### src/rtl/note_scroller.sv
// note_scroller: falling-note engine for Squat Hero.
//
// Holds up to NUM_SLOTS notes. Each note is a NOTE_W x NOTE_H rectangle in
// one of four lanes. Every note moves down by SPEED once per frame, on the
// vsync falling edge. Spawn requests come from the song sequencer and hit
// requests come from the squat detector. Hits and misses are scored. The
// block also gives videoGen per-pixel note and hit-line flags for the
// current x,y.
//
// Build option: define MISS_ON_EMPTY_HIT_EN to score a hit_req that matches
// no note as a miss. If it is undefined, such a hit_req is ignored.
//
// Ports:
//   reset          async, active-high reset
//   vgaclk         pixel clock
//   x, y           current pixel column and row
//   vsync          active-low vertical sync
//   spawn_valid    spawn request
//   spawn_lane     lane of the requested note
//   spawn_ready    high while at least one slot is free
//   hit_req        one-cycle squat-detected pulse
//   hit_lane       lane the player targeted
//   note_pixel     x,y lies inside a live note
//   hitline_pixel  y lies in [HIT_Y, HIT_Y+2)
//   hit_pulse      one-cycle pulse when a hit is scored
//   miss_pulse     one-cycle pulse when one or more misses are scored
//   hit_cnt        saturating hit count
//   miss_cnt       saturating miss count
//
// Spawn handshake: a note is accepted on any rising vgaclk edge where
// spawn_valid and spawn_ready are both high. spawn_ready depends only on
// registered slot state. A request made while spawn_ready is low is dropped,
// not queued.
module note_scroller #(
  parameter int         NUM_SLOTS  = 4,
  parameter logic [9:0] NOTE_W     = 10'd64,
  parameter logic [9:0] NOTE_H     = 10'd16,
  parameter logic [9:0] LANE_X0    = 10'd64,
  parameter logic [9:0] LANE_PITCH = 10'd128,
  parameter logic [9:0] SPEED      = 10'd2,
  parameter logic [9:0] Y_START    = 10'd0,
  parameter logic [9:0] Y_END      = 10'd480,
  parameter logic [9:0] HIT_Y      = 10'd400,
  parameter logic [9:0] HIT_WIN    = 10'd16
) (
  input  logic       reset,
  input  logic       vgaclk,
  input  logic [9:0] x,
  input  logic [9:0] y,
  input  logic       vsync,
  input  logic       spawn_valid,
  input  logic [1:0] spawn_lane,
  output logic       spawn_ready,
  input  logic       hit_req,
  input  logic [1:0] hit_lane,
  output logic       note_pixel,
  output logic       hitline_pixel,
  output logic       hit_pulse,
  output logic       miss_pulse,
  output logic [7:0] hit_cnt,
  output logic [7:0] miss_cnt
);

  // The hit window is computed in 11 bits. The lower bound stops at 0 so
  // the subtraction cannot wrap.
  localparam logic [10:0] HIT_LO = (HIT_Y >= HIT_WIN) ?
                                   ({1'b0, HIT_Y} - {1'b0, HIT_WIN}) : 11'd0;
  localparam logic [10:0] HIT_HI = {1'b0, HIT_Y} + {1'b0, HIT_WIN};

  logic [NUM_SLOTS-1:0] valid;
  logic [1:0]           lane [NUM_SLOTS];
  logic [9:0]           ypos [NUM_SLOTS];
  logic                 vsync_q;
  logic                 frame_tick;

  logic [NUM_SLOTS-1:0] spawn_sel;   // one-hot: slot that takes the spawn
  logic [NUM_SLOTS-1:0] hit_sel;     // one-hot: slot cleared by the hit
  logic [NUM_SLOTS-1:0] expired;
  logic [10:0]          adv_sum [NUM_SLOTS];
  logic                 hit_found;
  logic                 empty_miss;
  logic [3:0]           miss_add;
  logic [8:0]           miss_sum;
  logic [8:0]           hit_sum;

  assign frame_tick  = vsync_q & ~vsync;
  assign spawn_ready = ~&valid;

  // All decisions below use only the state from before the edge. A slot
  // freed by a hit or an expiry can take a spawn only on a later cycle.
  always_comb begin
    logic spawn_taken;
    logic hit_taken;
    spawn_sel   = '0;
    hit_sel     = '0;
    expired     = '0;
    spawn_taken = 1'b0;
    hit_taken   = 1'b0;
    miss_add    = 4'd0;
    for (int i = 0; i < NUM_SLOTS; i++) begin
      adv_sum[i] = {1'b0, ypos[i]} + {1'b0, SPEED};
      if (!valid[i] && !spawn_taken) begin
        spawn_sel[i] = spawn_valid;
        spawn_taken  = 1'b1;
      end
      if (hit_req && valid[i] && !hit_taken && (lane[i] == hit_lane) &&
          ({1'b0, ypos[i]} >= HIT_LO) && ({1'b0, ypos[i]} <= HIT_HI)) begin
        hit_sel[i] = 1'b1;
        hit_taken  = 1'b1;
      end
    end
    // A slot cleared by a hit on this same tick does not count as expired.
    for (int i = 0; i < NUM_SLOTS; i++) begin
      expired[i] = valid[i] & frame_tick & ~hit_sel[i] &
                   (adv_sum[i] >= {1'b0, Y_END});
      miss_add   = miss_add + {3'd0, expired[i]};
    end
    hit_found = hit_taken;
`ifdef MISS_ON_EMPTY_HIT_EN
    empty_miss = hit_req & ~hit_taken;
`else
    empty_miss = 1'b0;
`endif
    miss_add = miss_add + {3'd0, empty_miss};
    miss_sum = {1'b0, miss_cnt} + {5'd0, miss_add};
    hit_sum  = {1'b0, hit_cnt} + 9'd1;
  end

  always_ff @(posedge vgaclk or posedge reset) begin
    if (reset) begin
      valid      <= '0;
      vsync_q    <= 1'b1;
      hit_cnt    <= 8'd0;
      miss_cnt   <= 8'd0;
      hit_pulse  <= 1'b0;
      miss_pulse <= 1'b0;
      for (int i = 0; i < NUM_SLOTS; i++) begin
        lane[i] <= 2'd0;
        ypos[i] <= 10'd0;
      end
    end else begin
      vsync_q    <= vsync;
      hit_pulse  <= hit_found;
      miss_pulse <= (miss_add != 4'd0);
      if (hit_found)
        hit_cnt <= (hit_sum > 9'd255) ? 8'd255 : hit_sum[7:0];
      miss_cnt <= (miss_sum > 9'd255) ? 8'd255 : miss_sum[7:0];
      for (int i = 0; i < NUM_SLOTS; i++) begin
        if (hit_sel[i] || expired[i])
          valid[i] <= 1'b0;
        else if (valid[i] && frame_tick)
          ypos[i] <= adv_sum[i][9:0];
        // A spawn can only select a slot that was free, so it never
        // conflicts with the hit or advance branches above.
        if (spawn_sel[i]) begin
          valid[i] <= 1'b1;
          lane[i]  <= spawn_lane;
          ypos[i]  <= Y_START;
        end
      end
    end
  end

  // Pixel flags have zero latency. They are not gated by blanking.
  always_comb begin
    logic [10:0] lx;
    logic [10:0] x11;
    logic [10:0] y11;
    x11        = {1'b0, x};
    y11        = {1'b0, y};
    note_pixel = 1'b0;
    for (int i = 0; i < NUM_SLOTS; i++) begin
      lx = {1'b0, LANE_X0} + ({9'd0, lane[i]} * {1'b0, LANE_PITCH});
      if (valid[i] && (x11 >= lx) && (x11 < lx + {1'b0, NOTE_W}) &&
          (y11 >= {1'b0, ypos[i]}) &&
          (y11 < {1'b0, ypos[i]} + {1'b0, NOTE_H}))
        note_pixel = 1'b1;
    end
    hitline_pixel = (y11 >= {1'b0, HIT_Y}) && (y11 < {1'b0, HIT_Y} + 11'd2);
  end

endmodule

### config.mk
export PLATFORM = asap7
export DESIGN_NAME = note_scroller
export DESIGN_NICKNAME = d
export VERILOG_FILES = /design/src/rtl/note_scroller.sv
export SDC_FILE = /design/constraint.sdc
export NUM_CORES = 1
export LEC_CHECK = 0
export ABC_AREA = 1
export BUFFER_PORTS_ARGS = -buffer_cell BUFx2_ASAP7_75t_R
export CELL_PAD_IN_SITES_DETAIL_PLACEMENT = 1
export CELL_PAD_IN_SITES_GLOBAL_PLACEMENT = 1
export CORE_ASPECT_RATIO = 0.75
export CORE_MARGIN = 1
export CORE_UTILIZATION = 25
export CORNER = BC
export DETAILED_ROUTE_END_ITERATION = 8
export GPL_TIMING_DRIVEN = 0
export PLACE_DENSITY = 0.58
export SETUP_SLACK_MARGIN = 30.0
export SLEW_MARGIN = 25
export SYNTH_ARGS = -nofsm -noshare
export SYNTH_HDL_FRONTEND = slang
export SYNTH_SLANG_ARGS = --single-unit
### constraint.sdc
# times in ps, capacitances in fF
create_clock -name vgaclk -period 599 [get_ports vgaclk]
set_clock_uncertainty 15 [all_clocks]
set_input_delay 119.8 -clock vgaclk [delete_from_list [all_inputs] [get_ports vgaclk]]
set_output_delay 119.8 -clock vgaclk [all_outputs]
set_load 2 [all_outputs]
-- After elaboration in Yosys (flattened, before gate mapping)
Cells that the tools add are included.
- bits in registers: 71
- input port bits: 29
- output and inout bits: 21
- $add $sub $neg: 21
- reductions and logical operators: 70
- equality and inequality tests: 8
- muxes and demuxes: 40
- bitwise logic cells: 18
- magnitude comparators: 32
- operators with widths (operator ; count):
    $mux W10 ; 12
    $lt A10 B11 Y1 ; 8
    $ge A10 B10 Y1 ; 8
    $ge A10 B9 Y1 const B ; 5
    $add A10 B2 Y11 const B ; 4
    $add A10 B5 Y11 const B ; 4
    $add A10 B7 Y11 const B ; 4
    $ge A11 B9 Y1 const B ; 4
    $logic_and A1 B1 Y1 ; 43
    $add A7 B9 Y10 const A ; 4
    $le A10 B9 Y1 const B ; 4
    $mux W1 ; 26
    $gt A9 B8 Y1 const B ; 2
    $mux W8 ; 2
    $reduce_bool A2 Y1 ; 8
    $and A1 B1 Y1 ; 13
    $lt A10 B9 Y1 const B ; 1
    $add A8 B1 Y9 const B ; 1
    $add A8 B4 Y9 ; 1
    $logic_not A1 Y1 ; 9
    $eq A2 B2 Y1 ; 4
    $ne A2 B2 Y1 const B ; 4
    $reduce_and A2 Y1 ; 4
    $not A1 Y1 ; 5
    6 further kinds ; 9

-- Logic depth before layout (Yosys ltp)
Gate-level depths: netlist of the first run.
- depth in word-level cells: 30
- depth in mapped cells: 21
- gate-level depth less buffers: 20

-- Worst setup path after synthesis of the first run
Ideal clock, no wire load.
- kind: input to register
- start point: in hit_lane[0]
- end point: reg miss_cnt[6]
- setup time: 15.1 ps
- arrival time: 522.0 ps
- stages on the path: 19
- slack: 46.8 ps
- buffers on the path: 1
- data required time: 568.9 ps
- cells stage by stage: BUFx6f > XOR2x2 > NAND2x1 > OR3x1 > INVx1 > NOR2x1 > AO21x1 > NOR2x1 > FAx1 > INVx1 > NAND3x1 > NAND2x1 > NAND2x1 > INVx1 > FAx1 > AO21x1 > NAND2x1 > XOR2x2 > NAND2x2
- word-level cells in the longest chain between the ends: 30
- RTL lines (item ; RTL line ; text):
    start: declaration ; 55 ; input logic [1:0] hit_lane,
    $eq A2 B2 Y1 ; 106 ; if (hit_req && valid[i] && !hit_taken && (lane[i] == hit_lane) &&
    $logic_and A1 B1 Y1 (2 in a row) ; 106 ;
    $logic_and A1 B1 Y1 ; 107 ; ({1'b0, ypos[i]} >= HIT_LO) && ({1'b0, ypos[i]} <= HIT_HI)) begin
    $mux W1 ; 106 ;
    $logic_not A1 Y1 ; 106 ;
    $logic_and A1 B1 Y1 (3 in a row) ; 106 ;
    $logic_and A1 B1 Y1 ; 107 ;
    $mux W1 ; 106 ;
    [... 10 more ...] ; -- ;
    $logic_and A1 B1 Y1 ; 107 ;
    $mux W1 ; 106 ;
    $not A1 Y1 ; 114 ; expired[i] = valid[i] & frame_tick & ~hit_sel[i] &
    $and A1 B1 Y1 (2 in a row) ; 114 ;
    $add A3 B1 Y4 (*) ; 116 ; miss_add = miss_add + {3'd0, expired[i]};
    $add A8 B4 Y9 (*) ; 125 ; miss_sum = {1'b0, miss_cnt} + {5'd0, miss_add};
    $gt A9 B8 Y1 ; 147 ; miss_cnt <= (miss_sum > 9'd255) ? 8'd255 : miss_sum[7:0];
    $mux W8 (*) ; 147 ;
    end signal: assignment ; 147 ;
    end: declaration ; 61 ; output logic [7:0] miss_cnt
Mark *: on every way between the ends. The rest lies on a longest branch, timed or not.
A chain may end at the register's enable or synchronous reset.

-- Worst setup path after layout of the first run
- start point: in hit_req
- end point: reg miss_cnt[6]
- word-level cells in the longest chain between the ends: 30
- RTL lines (item ; RTL line ; text):
    start: declaration ; 54 ; input logic hit_req,
    $logic_and A1 B1 Y1 (3 in a row) ; 106 ;
    $logic_and A1 B1 Y1 ; 107 ;
    $mux W1 ; 106 ;
    $logic_not A1 Y1 ; 106 ;
    $logic_and A1 B1 Y1 (3 in a row) ; 106 ;
    $logic_and A1 B1 Y1 ; 107 ;
    $mux W1 ; 106 ;
    $logic_not A1 Y1 ; 106 ;
    [... 9 more ...] ; -- ;
    $logic_and A1 B1 Y1 ; 107 ;
    $mux W1 ; 106 ;
    $not A1 Y1 ; 114 ;
    $and A1 B1 Y1 (2 in a row) ; 114 ;
    $add A3 B1 Y4 (*) ; 116 ;
    $add A8 B4 Y9 (*) ; 125 ;
    $gt A9 B8 Y1 ; 147 ;
    $mux W8 (*) ; 147 ;
Marks and branches as above.

==> qor.yml, run 1 <==
outcome: "finished clean"
crit_path_start_kind: "input pin"
die_w_microns: 24.3
antenna_cells: 0
rsz0062_at_grt: "false"
min_path_type: "reg -> reg"
synth_area_sq_um: 93.1
cp.arrival_ps: 508
grt_pass1_wl_mm: 3.42
wl_per_cell_microns: 2.23
fin_ws_ps: 103
drtIter0Drc: 61
grt_max_degree: 29
maxCapViolations: 0
route.vias.total: 6779
core_sq_um: 366
die_y_microns: 18.7
clock_latency_ps: 43
reg2reg_to: "miss_cnt[6]"
finalCritPeriodShare_pct: 82.8
fin_crit_ps: 496
cts_buffer_depth: 2
crit_type: "in -> reg"
worst-r2r-cell-count: 20
final_nets: 906
reg2reg_from: "ypos[5]"
synth_area_leaders: "DFFASRHQNx1 (27%), NAND2x1 (8.6%), NOR2x1 (6.5%)"
synthArstFlopShare_pct: 100
ys_seq_area_share_pct: 27.3
io_pins: 50
syn-instance-count: 759
grt_pass1_vias: 6299
track_usage_pct: 6.17
io_buffers: 35
total_power_uw: 818
pre_cts_ws_ps: -1.43
cts.sinks: 67
postCtsSetupBuffers: 0
avgSynthCellArea_sq_um: 0.123
cp.required_ps: 611
setup_viol: 0
num_rows: 61
max-slew-margin-rel_pct: 78.0
cts_max_level: 3
synthFlopType: "DFFASRHQNx1"
hold_path_depth: 1
cts_tree: "done"
cts_resized: 0
placed_cell_area_sq_um: 103
start_util_pct: 25.4
firstDrtPassIters: 2
tightest_slew_ps: 70.5
synth_area_leader_cell: "DFFASRHQNx1"
vdd_drop_max_mv: 1.67
layout-drive-gt1-share_pct: 26.8
hpwlAfterDp_mm: 1.84
ctsHoldBuffers: 0
drc: 0
wirelength_mm: 2.23
hp-start: "miss_cnt[7]"
dp_cells: 984
finalHoldViolCount: 0
critPathCaptureType: "register"
grt_overflow: 0
dieArea_sq_um: 454
final_cells: 1001
cts_made_buffers: 9
postRouteAntennaNets: 0
fin_area_sq_um: 105
power.leakage_nw: 62.1
synth-seq-cells: 67
cts_root_buf: "BUFx8"
rrSetupSlack_ps: 137
area_growth_pct: 13.0
max_clock_freq_mhz: 2020
ys_types: 46
drt-vias-per-instance: 6.77
gp_congestion: 0.538
yosysWarningCount: 1
synth.top_cell.area_share_pct: 27.3
pwr_density_cell_nw_per_um2: 7770
slew_viol_final: 0
clk_pin_slew_worst_paths_ps: 12
whs_endpoint: "miss_cnt[7]"
path_max_fanout: 6
[worst max path at each step]
stage / startpoint / endpoint / slack (ps) / cells past startpoint
after floorplan: hit_lane[0] / miss_cnt[6] / 47 / 19
after global placement: hit_req / miss_cnt[6] / 2 / 21
after detailed placement: hit_req / miss_cnt[6] / -1 / 21
after CTS: hit_req / miss_cnt[6] / 43 / 21
after global routing: hit_req / miss_cnt[6] / 91 / 22
final: hit_req / miss_cnt[6] / 103 / 22
[flip-flops by register name (all words and copies together) (netlist names)]
register,cells
hit_cnt,8
vsync_q,1
miss_cnt,8
valid,4
lane,8
ypos,36
hit_pulse,1
miss_pulse,1
[cell usage after synthesis, drive strengths merged (3+ instances only)]
cell       instances
AND5               4
MAJ                7
NAND2            103
NOR2              78
NAND3             10
OA21              27
XNOR2              8
AO32              10
XOR2              37
OR5                4
AOI22             12
BUF               30
AO22              13
OAI21             45
AOI21             32
INV              125
DFFASRHQN         67
AND2              34
AND4               3
AO21              52
AND3              28
OAI22              3
NOR3               8
OR3                4
[report_power, final]
part | leakage [nW] | switching [mW] | internal [mW] | total [mW]
registers | 7.45 | 0.0539 | 0.194 | 0.248
logic | 52.7 | 0.220 | 0.188 | 0.408
clock network | 1.99 | 0.0696 | 0.0916 | 0.161
total | 62.1 | 0.344 | 0.474 | 0.818
[critical path, cell delays in order]
cell	delay [ps]
BUFx2	19
INVx1	15
NOR2x1	10
NAND2x1	15
NOR2x2	11
NAND3x1	18
NAND2x2	12
NOR2x1	14
AO21x1	26
NOR2x1	21
FAx1	45
BUFx3	21
INVx1	13
NAND3x1	14
NAND2x1	17
NAND2x1	10
INVx1	12
FAx1	24
AO21x1	23
NAND2x1	9
XOR2x2	22
NAND2x2	7
[metrics by stage]
stage / util, % / hold slack [ps] / TNS, ps
after floorplan: - / 24.7 / 0
after global placement: 27.9 / 26.4 / 0
after detailed placement: 28.0 / 26.6 / -1.43
after CTS: 28.7 / 26.9 / 0
after global routing: 28.7 / 29.3 / 0
final: 28.7 / 27.4 / 0
[kinds of logic (layout without fill, tap and decap cells)]
group / Yosys count / after routing / share of synthesized area [%]
AO/OA/AOI/OAI: 203 / 203 / 24.5
XOR/XNOR: 45 / 45 / 7.80
adder cells (fa/ha/maj): 9 / 9 / 1.43
buffers and inverters: 155 / 209 / 9.32
flip-flops: 67 / 67 / 27.3
other: 1 / 67 / 0.0470
AND/OR/NAND/NOR: 279 / 279 / 29.6
[metal layers]
layer / vias to the layer above / routed length [microns] / global-route usage (%)
M7: - / 0 / 0
M1: 2628 / - / -
M5: 0 / 65 / 1.64
M6: 0 / 0 / 0
M2: 3870 / 1070 / 15.9
M3: 234 / 952 / 10.7
M4: 47 / 137 / 2.18
[final cells by class]
| type | instances | area (sq um) |
|---|---|---|
| Sequential cell | 67 | 25.4 |
| Buffer | 30 | 2.87 |
| Clock inverter | 3 | 0.262 |
| Clock buffer | 12 | 2.06 |
| Tap cell | 122 | 3.56 |
| Timing Repair Buffer | 39 | 3.37 |
| Tie cell | 67 | 2.93 |
| Fill cell | 2013 | 261 |
| Inverter | 125 | 5.82 |
| Multi-Input combinational cell | 536 | 59.0 |
[placed cells by master, fill, tap and decap left out, types with 32 or more instances in the layout]
| cell | instances |
|---|---|
| XOR2x2 | 35 |
| AND2x2 | 34 |
| BUFx2 | 51 |
| OAI21x1 | 45 |
| INVx1 | 112 |
| TIEHIx1 | 67 |
| DFFASRHQNx1 | 67 |
| NOR2x1 | 69 |
| NAND2x1 | 92 |
| AO21x1 | 52 |
| AOI21x1 | 32 |
Note: power is estimated with default switching activity, not from simulation.
==> inputs of run 2 (changes only) <==
==> constraint.sdc (replaced) <==
# times in ps, capacitances in fF
create_clock -name vgaclk -period 510 [get_ports vgaclk]
set_clock_uncertainty 15 [all_clocks]
set_input_delay 102 -clock vgaclk [delete_from_list [all_inputs] [get_ports vgaclk]]
set_output_delay 102 -clock vgaclk [all_outputs]
set_load 2 [all_outputs]
==> run 2 against run 1 <==
  * First-iteration DRC count increased by 140%
  * Combinational power grew 18%
  * Worst setup slack got worse by 57 ps
  * Sequential power grew 17%
  * Die area unchanged
  * Cell count about the same
  * Utilization hardly changed
  * Flip-flop and latch count unchanged
  * Non-clock buffer count up 2
  * Clock power up 7%
==> qor.yml, run 2 (same netlist as run 1, synthesis figures left out) <==
gp_congestion: 0.575  # was 0.538
crit_type: "in -> reg"  # unchanged
cts_made_buffers: 9  # unchanged
layout_commonest_cell: "INVx1"  # unchanged
power.leakage_nw: 62.3  # was 62.1 nW
outcome: "finished clean"  # unchanged
grt_pass1_vias: 6329  # was 6,299
io_pins: 50  # unchanged
start_util_pct: 25.4  # unchanged
min_path_type: "reg -> reg"  # unchanged
route.vias.total: 6947  # was 6,779
rsz0062_at_grt: "false"  # unchanged
grt_overflow: 0  # unchanged
antenna_cells: 0  # unchanged
ctsHoldBuffers: 0  # unchanged
maxCapViolations: 0  # unchanged
hold_path_depth: 1  # unchanged
max-slew-margin-rel_pct: 71.6  # was 78.0%
dp_cells: 984  # unchanged
layout_common_cells: "INVx1 (110), NAND2x1 (92), NOR2x1 (68)"  # was INVx1 (112), NAND2x1 (92), NOR2x1 (69)
crit_path_top_delay_cell: "FAx1"  # unchanged
grt_max_degree: 30  # was 29
path_max_fanout: 6  # unchanged
cts.sinks: 67  # unchanged
crit_family: "simple AND/OR/NAND/NOR gates"  # unchanged
hpwlAfterDp_mm: 1.85  # was 1.84 mm
cp.buffers_inverters: 5  # unchanged
pwr_density_cell_nw_per_um2: 8990  # was 7770 nW/um^2
cts_root_buf: "BUFx8"  # unchanged
grt_pass1_wl_mm: 3.53  # was 3.42 mm
die_w_microns: 24.3  # unchanged
cts_buffer_depth: 2  # unchanged
track_usage_pct: 6.41  # was 6.17%
final_nets: 908  # was 906
clock_latency_ps: 43  # about the same
setup_viol: 0  # unchanged
fin_crit_ps: 464
cp.required_ps: 522  # was 611 ps
crit_path_start_kind: "input pin"  # unchanged
max_clock_freq_mhz: 2160
cts_resized: 0  # unchanged
vdd_drop_max_mv: 1.85  # was 1.67 mV
multi_input_area_sq_um: 59.0  # about the same
regMostFlops: "ypos"  # unchanged
finalHoldViolCount: 0  # unchanged
die_y_microns: 18.7  # unchanged
worst-r2r-cell-count: 20  # unchanged
cpPeakStageDelay_ps: 36  # was 45 ps
cp_cell_sequence: "BUFx2 -> INVx1 -> NOR2x1 -> NAND2x1 -> NOR2x2 -> NAND3x1 -> NAND2x2 -> NOR2x1 -> AO21x2 -> NOR2x2 -> FAx1 -> BUFx3 -> INVx1 -> NAND3x1 -> NAND2x1 -> NAND2x1 -> INVx1 -> FAx1 -> AO21x1 -> NAND2x1 -> XOR2x2 -> NAND2x2"  # was BUFx2 -> INVx1 -> NOR2x1 -> NAND2x1 -> NOR2x2 -> NAND3x1 -> NAND2x2 -> NOR2x1 -> AO21x1 -> NOR2x1 -> FAx1 -> BUFx3 -> INVx1 -> NAND3x1 -> NAND2x1 -> NAND2x1 -> INVx1 -> FAx1 -> AO21x1 -> NAND2x1 -> XOR2x2 -> NAND2x2
critPathCaptureType: "register"  # unchanged
slew_viol_final: 0  # unchanged
cts_max_level: 3  # unchanged
cp.arrival_ps: 476  # was 508 ps
tightest_slew_ps: 90.9  # was 70.5 ps
clk_pin_slew_worst_paths_ps: 12  # about the same
drtIter0Drc: 144  # was 61
final-seq-area_sq_um: 25.4  # unchanged
wl_per_cell_microns: 2.34  # was 2.23 microns
nFillCells: 2057  # was 2,013
firstDrtPassIters: 4  # was 2
wirelength_mm: 2.34  # was 2.23 mm
cp.depth: 22  # unchanged
cp_common_cell: "NAND2x1"  # unchanged
drc: 0  # unchanged
tns_ps: 0  # unchanged
core_sq_um: 366  # unchanged
dieArea_sq_um: 454  # unchanged
postRouteAntennaNets: 0  # unchanged
num_rows: 61  # unchanged
io_buffers: 35  # unchanged
rrSetupSlack_ps: 58  # was 137 ps
final_cells: 1000  # was 1,001
largest_reg_flops: 36  # unchanged
cts_tree: "done"  # unchanged
finalCritPeriodShare_pct: 90.9
drt-vias-per-instance: 6.95  # was 6.77
area_growth_pct: 13.0  # about the same
layout-drive-gt1-share_pct: 27.2  # was 26.8%
[run 2: final cells by class]
class,instances,area share [%]
Multi-Input combinational cell,536,56.1
Buffer,30,2.84
Timing Repair Buffer,41,3.31
Inverter,125,5.56
Sequential cell,67,24.1
Tie cell,67,2.79
Clock buffer,12,1.86
Tap cell,122,3.38
[run 2: timing repair]
item / 4_1_cts / 5_1_grt
endpoints found under the setup margin: 8 / 1
pin swaps: 1 / 1
endpoints found under the hold margin: 0 / 0
setup buffers: 3 / 1
[run 2: where the power goes]
| part | total, mW | switching [mW] | internal [mW] | leakage (nW) |
|---|---|---|---|---|
| logic | 0.483 | 0.262 | 0.221 | 53.1 |
| clock network | 0.172 | 0.0747 | 0.0977 | 1.69 |
| registers | 0.291 | 0.0624 | 0.228 | 7.45 |
[run 2: worst paths after layout]
path                                to       start
max in group asynchronous     ypos[12]       reset
max reg2reg                miss_cnt[6]     ypos[5]
min                         hit_cnt[7]  hit_cnt[7]
max                        miss_cnt[6]     hit_req
min reg2reg                 hit_cnt[7]  hit_cnt[7]
min in group asynchronous  miss_cnt[7]       reset
[run 2: per-layer routing]
metal  wire, microns  global-route usage, %  up-vias
M4               110                   1.63       49
M2              1100                   16.2     4021
M1                 -                      -     2629
M6                 0                      0        0
M3              1070                   12.0      248
M5                60                   1.53        0
M7                 0                      0        -
[run 2: stage by stage]
step / power, mW / area [sq um] / setup slack, ps / utilization, % / hold slack, ps
3_3_place_gp: 0.775 / 102 / -65.3 / 27.9 / 25.9
4_1_cts: 0.955 / 105 / 38.9 / 28.7 / 26.8
5_1_grt: 0.985 / 105 / 33.4 / 28.7 / 28.3
3_5_place_dp: 0.779 / 103 / -69.3 / 28.1 / 26.6
6_report: 0.946 / 105 / 46.3 / 28.7 / 26.7
2_1_floorplan: 0.712 / 96.2 / -8.82 / - / 24.7
==> inputs of run 3 (changes only) <==
--- a/config.mk
+++ b/config.mk
@@ -5,7 +5,6 @@
 export SDC_FILE = /design/constraint.sdc
 export NUM_CORES = 1
 export LEC_CHECK = 0
-export ABC_AREA = 1
 export BUFFER_PORTS_ARGS = -buffer_cell BUFx2_ASAP7_75t_R
 export CELL_PAD_IN_SITES_DETAIL_PLACEMENT = 1
 export CELL_PAD_IN_SITES_GLOBAL_PLACEMENT = 1
==> run 3 against run 2 <==
  * Die area down 8.5%
  * Fmax down 1.0%
  * Worst hold slack better by 0.39 ps
  * Register-to-register slack about the same
  * Critical path depth down 11
  * Utilization up 0.26 points
  * Largest power group unchanged
  * Flip-flop and latch count unchanged
  * First-iteration DRC count up 63%
  * Clock-buffer cell count down 2
  * Global-route usage about the same
  * Design area down 8.7%
==> qor.yml, run 3 <==
ys_seq_area_share_pct: 30.1  # was 27.3%
vdd_drop_max_mv: 2.63  # was 1.85 mV
cts_resized: 0  # unchanged
syn-instance-count: 669  # was 759
finalHoldViolCount: 0  # unchanged
outcome: "finished clean"  # unchanged
grt_pass1_vias: 5894  # was 6,329
postRouteAntennaNets: 0  # unchanged
fin_crit_ps: 469  # was 464 ps
reg2reg_from: "ypos[7]"  # was ypos[5]
wirelength_mm: 2.18  # was 2.34 mm
grt_max_degree: 27  # was 30
finalCritPeriodShare_pct: 91.9  # was 90.9%
max_clock_freq_mhz: 2130  # was 2160 MHz
critPathCaptureType: "output port"  # was register
dp_cells: 890  # was 984
cts_max_level: 3  # unchanged
hpwlAfterDp_mm: 1.72  # was 1.85 mm
multi_input_area_sq_um: 51.8  # was 59.0 sq um
synth_most_common_cell: "INVx1"  # unchanged
clock_latency_ps: 49  # was 43 ps
pwr_density_cell_nw_per_um2: 11900  # was 8990 nW/um^2
cp.arrival_ps: 352  # was 476 ps
io_pins: 50  # unchanged
synthFlopType: "DFFASRHQNx1"  # unchanged
final_cells: 910  # was 1,000
io_buffers: 37  # was 35
drc: 0  # unchanged
drt-vias-per-instance: 7.31  # was 6.95
drt-m2-wl_mm: 1.05  # was 1.10 mm
final-seq-area_sq_um: 25.4  # unchanged
firstDrtPassIters: 4  # unchanged
hold_path_depth: 1  # unchanged
synthArstFlopShare_pct: 100  # unchanged
die_y_microns: 17.9  # was 18.7 microns
max-slew-margin-rel_pct: 68.6  # was 71.6%
cp_cell_sequence: "BUFx2 -> INVx1 -> AO22x1 -> AO221x1 -> AO221x1 -> OR4x1 -> AND3x1 -> OA22x2 -> AO221x1 -> AO211x2 -> BUFx2"  # was BUFx2 -> INVx1 -> NOR2x1 -> NAND2x1 -> NOR2x2 -> NAND3x1 -> NAND2x2 -> NOR2x1 -> AO21x2 -> NOR2x2 -> FAx1 -> BUFx3 -> INVx1 -> NAND3x1 -> NAND2x1 -> NAND2x1 -> INVx1 -> FAx1 -> AO21x1 -> NAND2x1 -> XOR2x2 -> NAND2x2
area_growth_pct: 13.8  # was 13.0%
core_sq_um: 331  # was 366 sq um
tns_ps: 0  # unchanged
synth.top_cell.area_share_pct: 30.1  # was 27.3%
start_util_pct: 25.5  # was 25.4%
gp_congestion: 0.588  # was 0.575
track_usage_pct: 6.41  # about the same
tightest_slew_ps: 100  # was 90.9 ps
path_max_fanout: 10  # was 6
fin_area_sq_um: 96.1  # was 105 sq um
whs_endpoint: "miss_cnt[7]"  # was hit_cnt[7]
total_power_mw: 1.14  # was 946 uW
route.vias.total: 6651  # was 6,947
dieArea_sq_um: 416  # was 454 sq um
worst-r2r-cell-count: 16  # was 20
rrSetupSlack_ps: 58  # about the same
m4_length_microns: 95  # was 110 microns
layout-drive-gt1-share_pct: 36.9  # was 27.2%
antenna_cells: 0  # unchanged
cts_root_buf: "BUFx4"  # was BUFx8
crit_path_top_delay_cell: "AO22x1"  # was FAx1
ys_types: 46  # unchanged
hp-start: "miss_cnt[7]"  # was hit_cnt[7]
layout_common_cells: "BUFx2 (79), INVx1 (76), DFFASRHQNx1 (67), TIEHIx1 (67), OR3x1 (43)"  # was INVx1 (110), NAND2x1 (92), NOR2x1 (68)
synth-seq-cells: 67  # unchanged
ys_top_cells_by_count: "INVx1 (77), DFFASRHQNx1 (67), BUFx2 (43), OR3x1 (43), AO21x1 (41)"  # was INVx1 (113), NAND2x1 (92), NOR2x1 (69), DFFASRHQNx1 (67), AO21x1 (52)
drtIter0Drc: 235  # was 144
final_nets: 821  # was 908
avgSynthCellArea_sq_um: 0.126  # was 0.123 sq um
setup_viol: 0  # unchanged
largest_reg_flops: 36  # unchanged
regMostFlops: "ypos"  # unchanged
yosysWarningCount: 1  # unchanged
wl_per_cell_microns: 2.39  # was 2.34 microns
cts_buffer_depth: 2  # unchanged
synth_area_leaders: "DFFASRHQNx1 (30%), OA21x2 (4.6%), OR3x1 (4.5%)"  # was DFFASRHQNx1 (27%), NAND2x1 (8.6%), NOR2x1 (6.5%)
num_rows: 58  # was 61
synth_area_leader_cell: "DFFASRHQNx1"  # unchanged
reg2reg_to: "miss_cnt[6]"  # unchanged
crit_path_start_kind: "input pin"  # unchanged
cts.sinks: 67  # unchanged
power.leakage_nw: 55.6  # was 62.3 nW
grt_overflow: 0  # unchanged
min_path_type: "reg -> reg"  # unchanged
final_util_pct: 29.0  # was 28.7%
clk_pin_slew_worst_paths_ps: 19  # was 12 ps
cts_tree: "done"  # unchanged
grt_pass1_wl_mm: 3.31  # was 3.53 mm
cp_common_cell: "AO221x1"  # was NAND2x1
layout_commonest_cell: "BUFx2"  # was INVx1
wl_m3_microns: 981  # was 1.07 mm
crit_type: "in -> out"  # was in -> reg
placed_cell_area_sq_um: 94.0  # was 103 sq um
cpPeakStageDelay_ps: 27  # was 36 ps
synth_area_sq_um: 84.4  # was 93.1 sq um
cts_made_buffers: 9  # unchanged
die_w_microns: 23.2  # was 24.3 microns
nFillCells: 1854  # was 2,057
cp.required_ps: 393  # was 522 ps
slew_viol_final: 0  # unchanged
maxCapViolations: 0  # unchanged
rsz0062_at_grt: "false"  # unchanged
[run 3: changes by cell type after synthesis, moves of 18 or more]
cell | previous run | this run
AOI21x1 | 32 | 10
BUFx2 | 15 | 43
INVx1 | 113 | 77
NAND2x1 | 92 | 39
NOR2x1 | 69 | 33
OAI21x1 | 45 | 20
OR2x2 | 2 | 25
OR3x1 | 4 | 43
XOR2x2 | 35 | 17
[run 3: worst max-delay path: cells and delay by family]
family | cells | cell delay [ps]
and+or+nand+nor | 2 | 41
buffers and inverters | 3 | 62
AOI/OAI and AO/OA | 6 | 140
[run 3: power breakdown]
part,leakage [nW],switching (mW),total (mW),internal [mW]
combinational,46.8,0.321,0.665,0.345
sequential,7.56,0.0687,0.334,0.265
clock,1.26,0.0822,0.144,0.0618
total,55.6,0.472,1.14,0.672
[run 3: cell type report]
type,instances,area share (%)
plain buffers,49,4.01
clock buffers,10,1.20
clock inverters,5,0.471
inverters,77,3.52
multi-input cells,475,53.9
flip-flops and latches,67,26.4
well taps,116,3.52
tie cells,67,3.05
repair buffers,44,3.87
[run 3: worst max path at each step]
stage / slack [ps] / cells past startpoint / end / startpoint
after global placement: -16 / 15 / miss_cnt[6] / hit_req
after detailed placement: -17 / 15 / miss_cnt[6] / hit_req
after CTS: 37 / 15 / miss_cnt[6] / hit_req
after global routing: 33 / 11 / note_pixel / y[3]
final: 41 / 11 / note_pixel / y[3]
after floorplan: 34 / 16 / miss_cnt[6] / hit_lane[1]
[run 3: cells by family after synthesis]
kind of cell	after synthesis	share of synthesized area [%]
compound gates	178	25.4
buf+inv	126	8.53
fa+ha+maj	14	2.35
simple gates	247	26.7
flops	67	30.1
other cells	1	0.0518
xor+xnor	36	6.86
[run 3: what timing repair did]
item | CTS | global route
hold buffers | 0 | 0
hold endpoints to repair | 0 | 0
endpoints found under the setup margin | 0 | 2
setup buffers | 0 | 5
[run 3: layer usage]
metal  up-vias  global-route usage (%)  part of all wire [%]
M1        2505                       -                     -
M2        3846                    16.8                    48
M3         247                    11.6                    45
M4          53                    1.52                   4.4
M5           0                    1.56                   2.6
M6           0                       0                     0
M7           -                       0                     0
[run 3: stage by stage]
step	worst slack [ps]	hold slack [ps]
6_report	41.5	27.1
5_1_grt	33.0	30.5
4_1_cts	36.6	27.1
3_5_place_dp	-17.1	26.8
3_3_place_gp	-16.2	26.2
2_1_floorplan	33.7	24.7
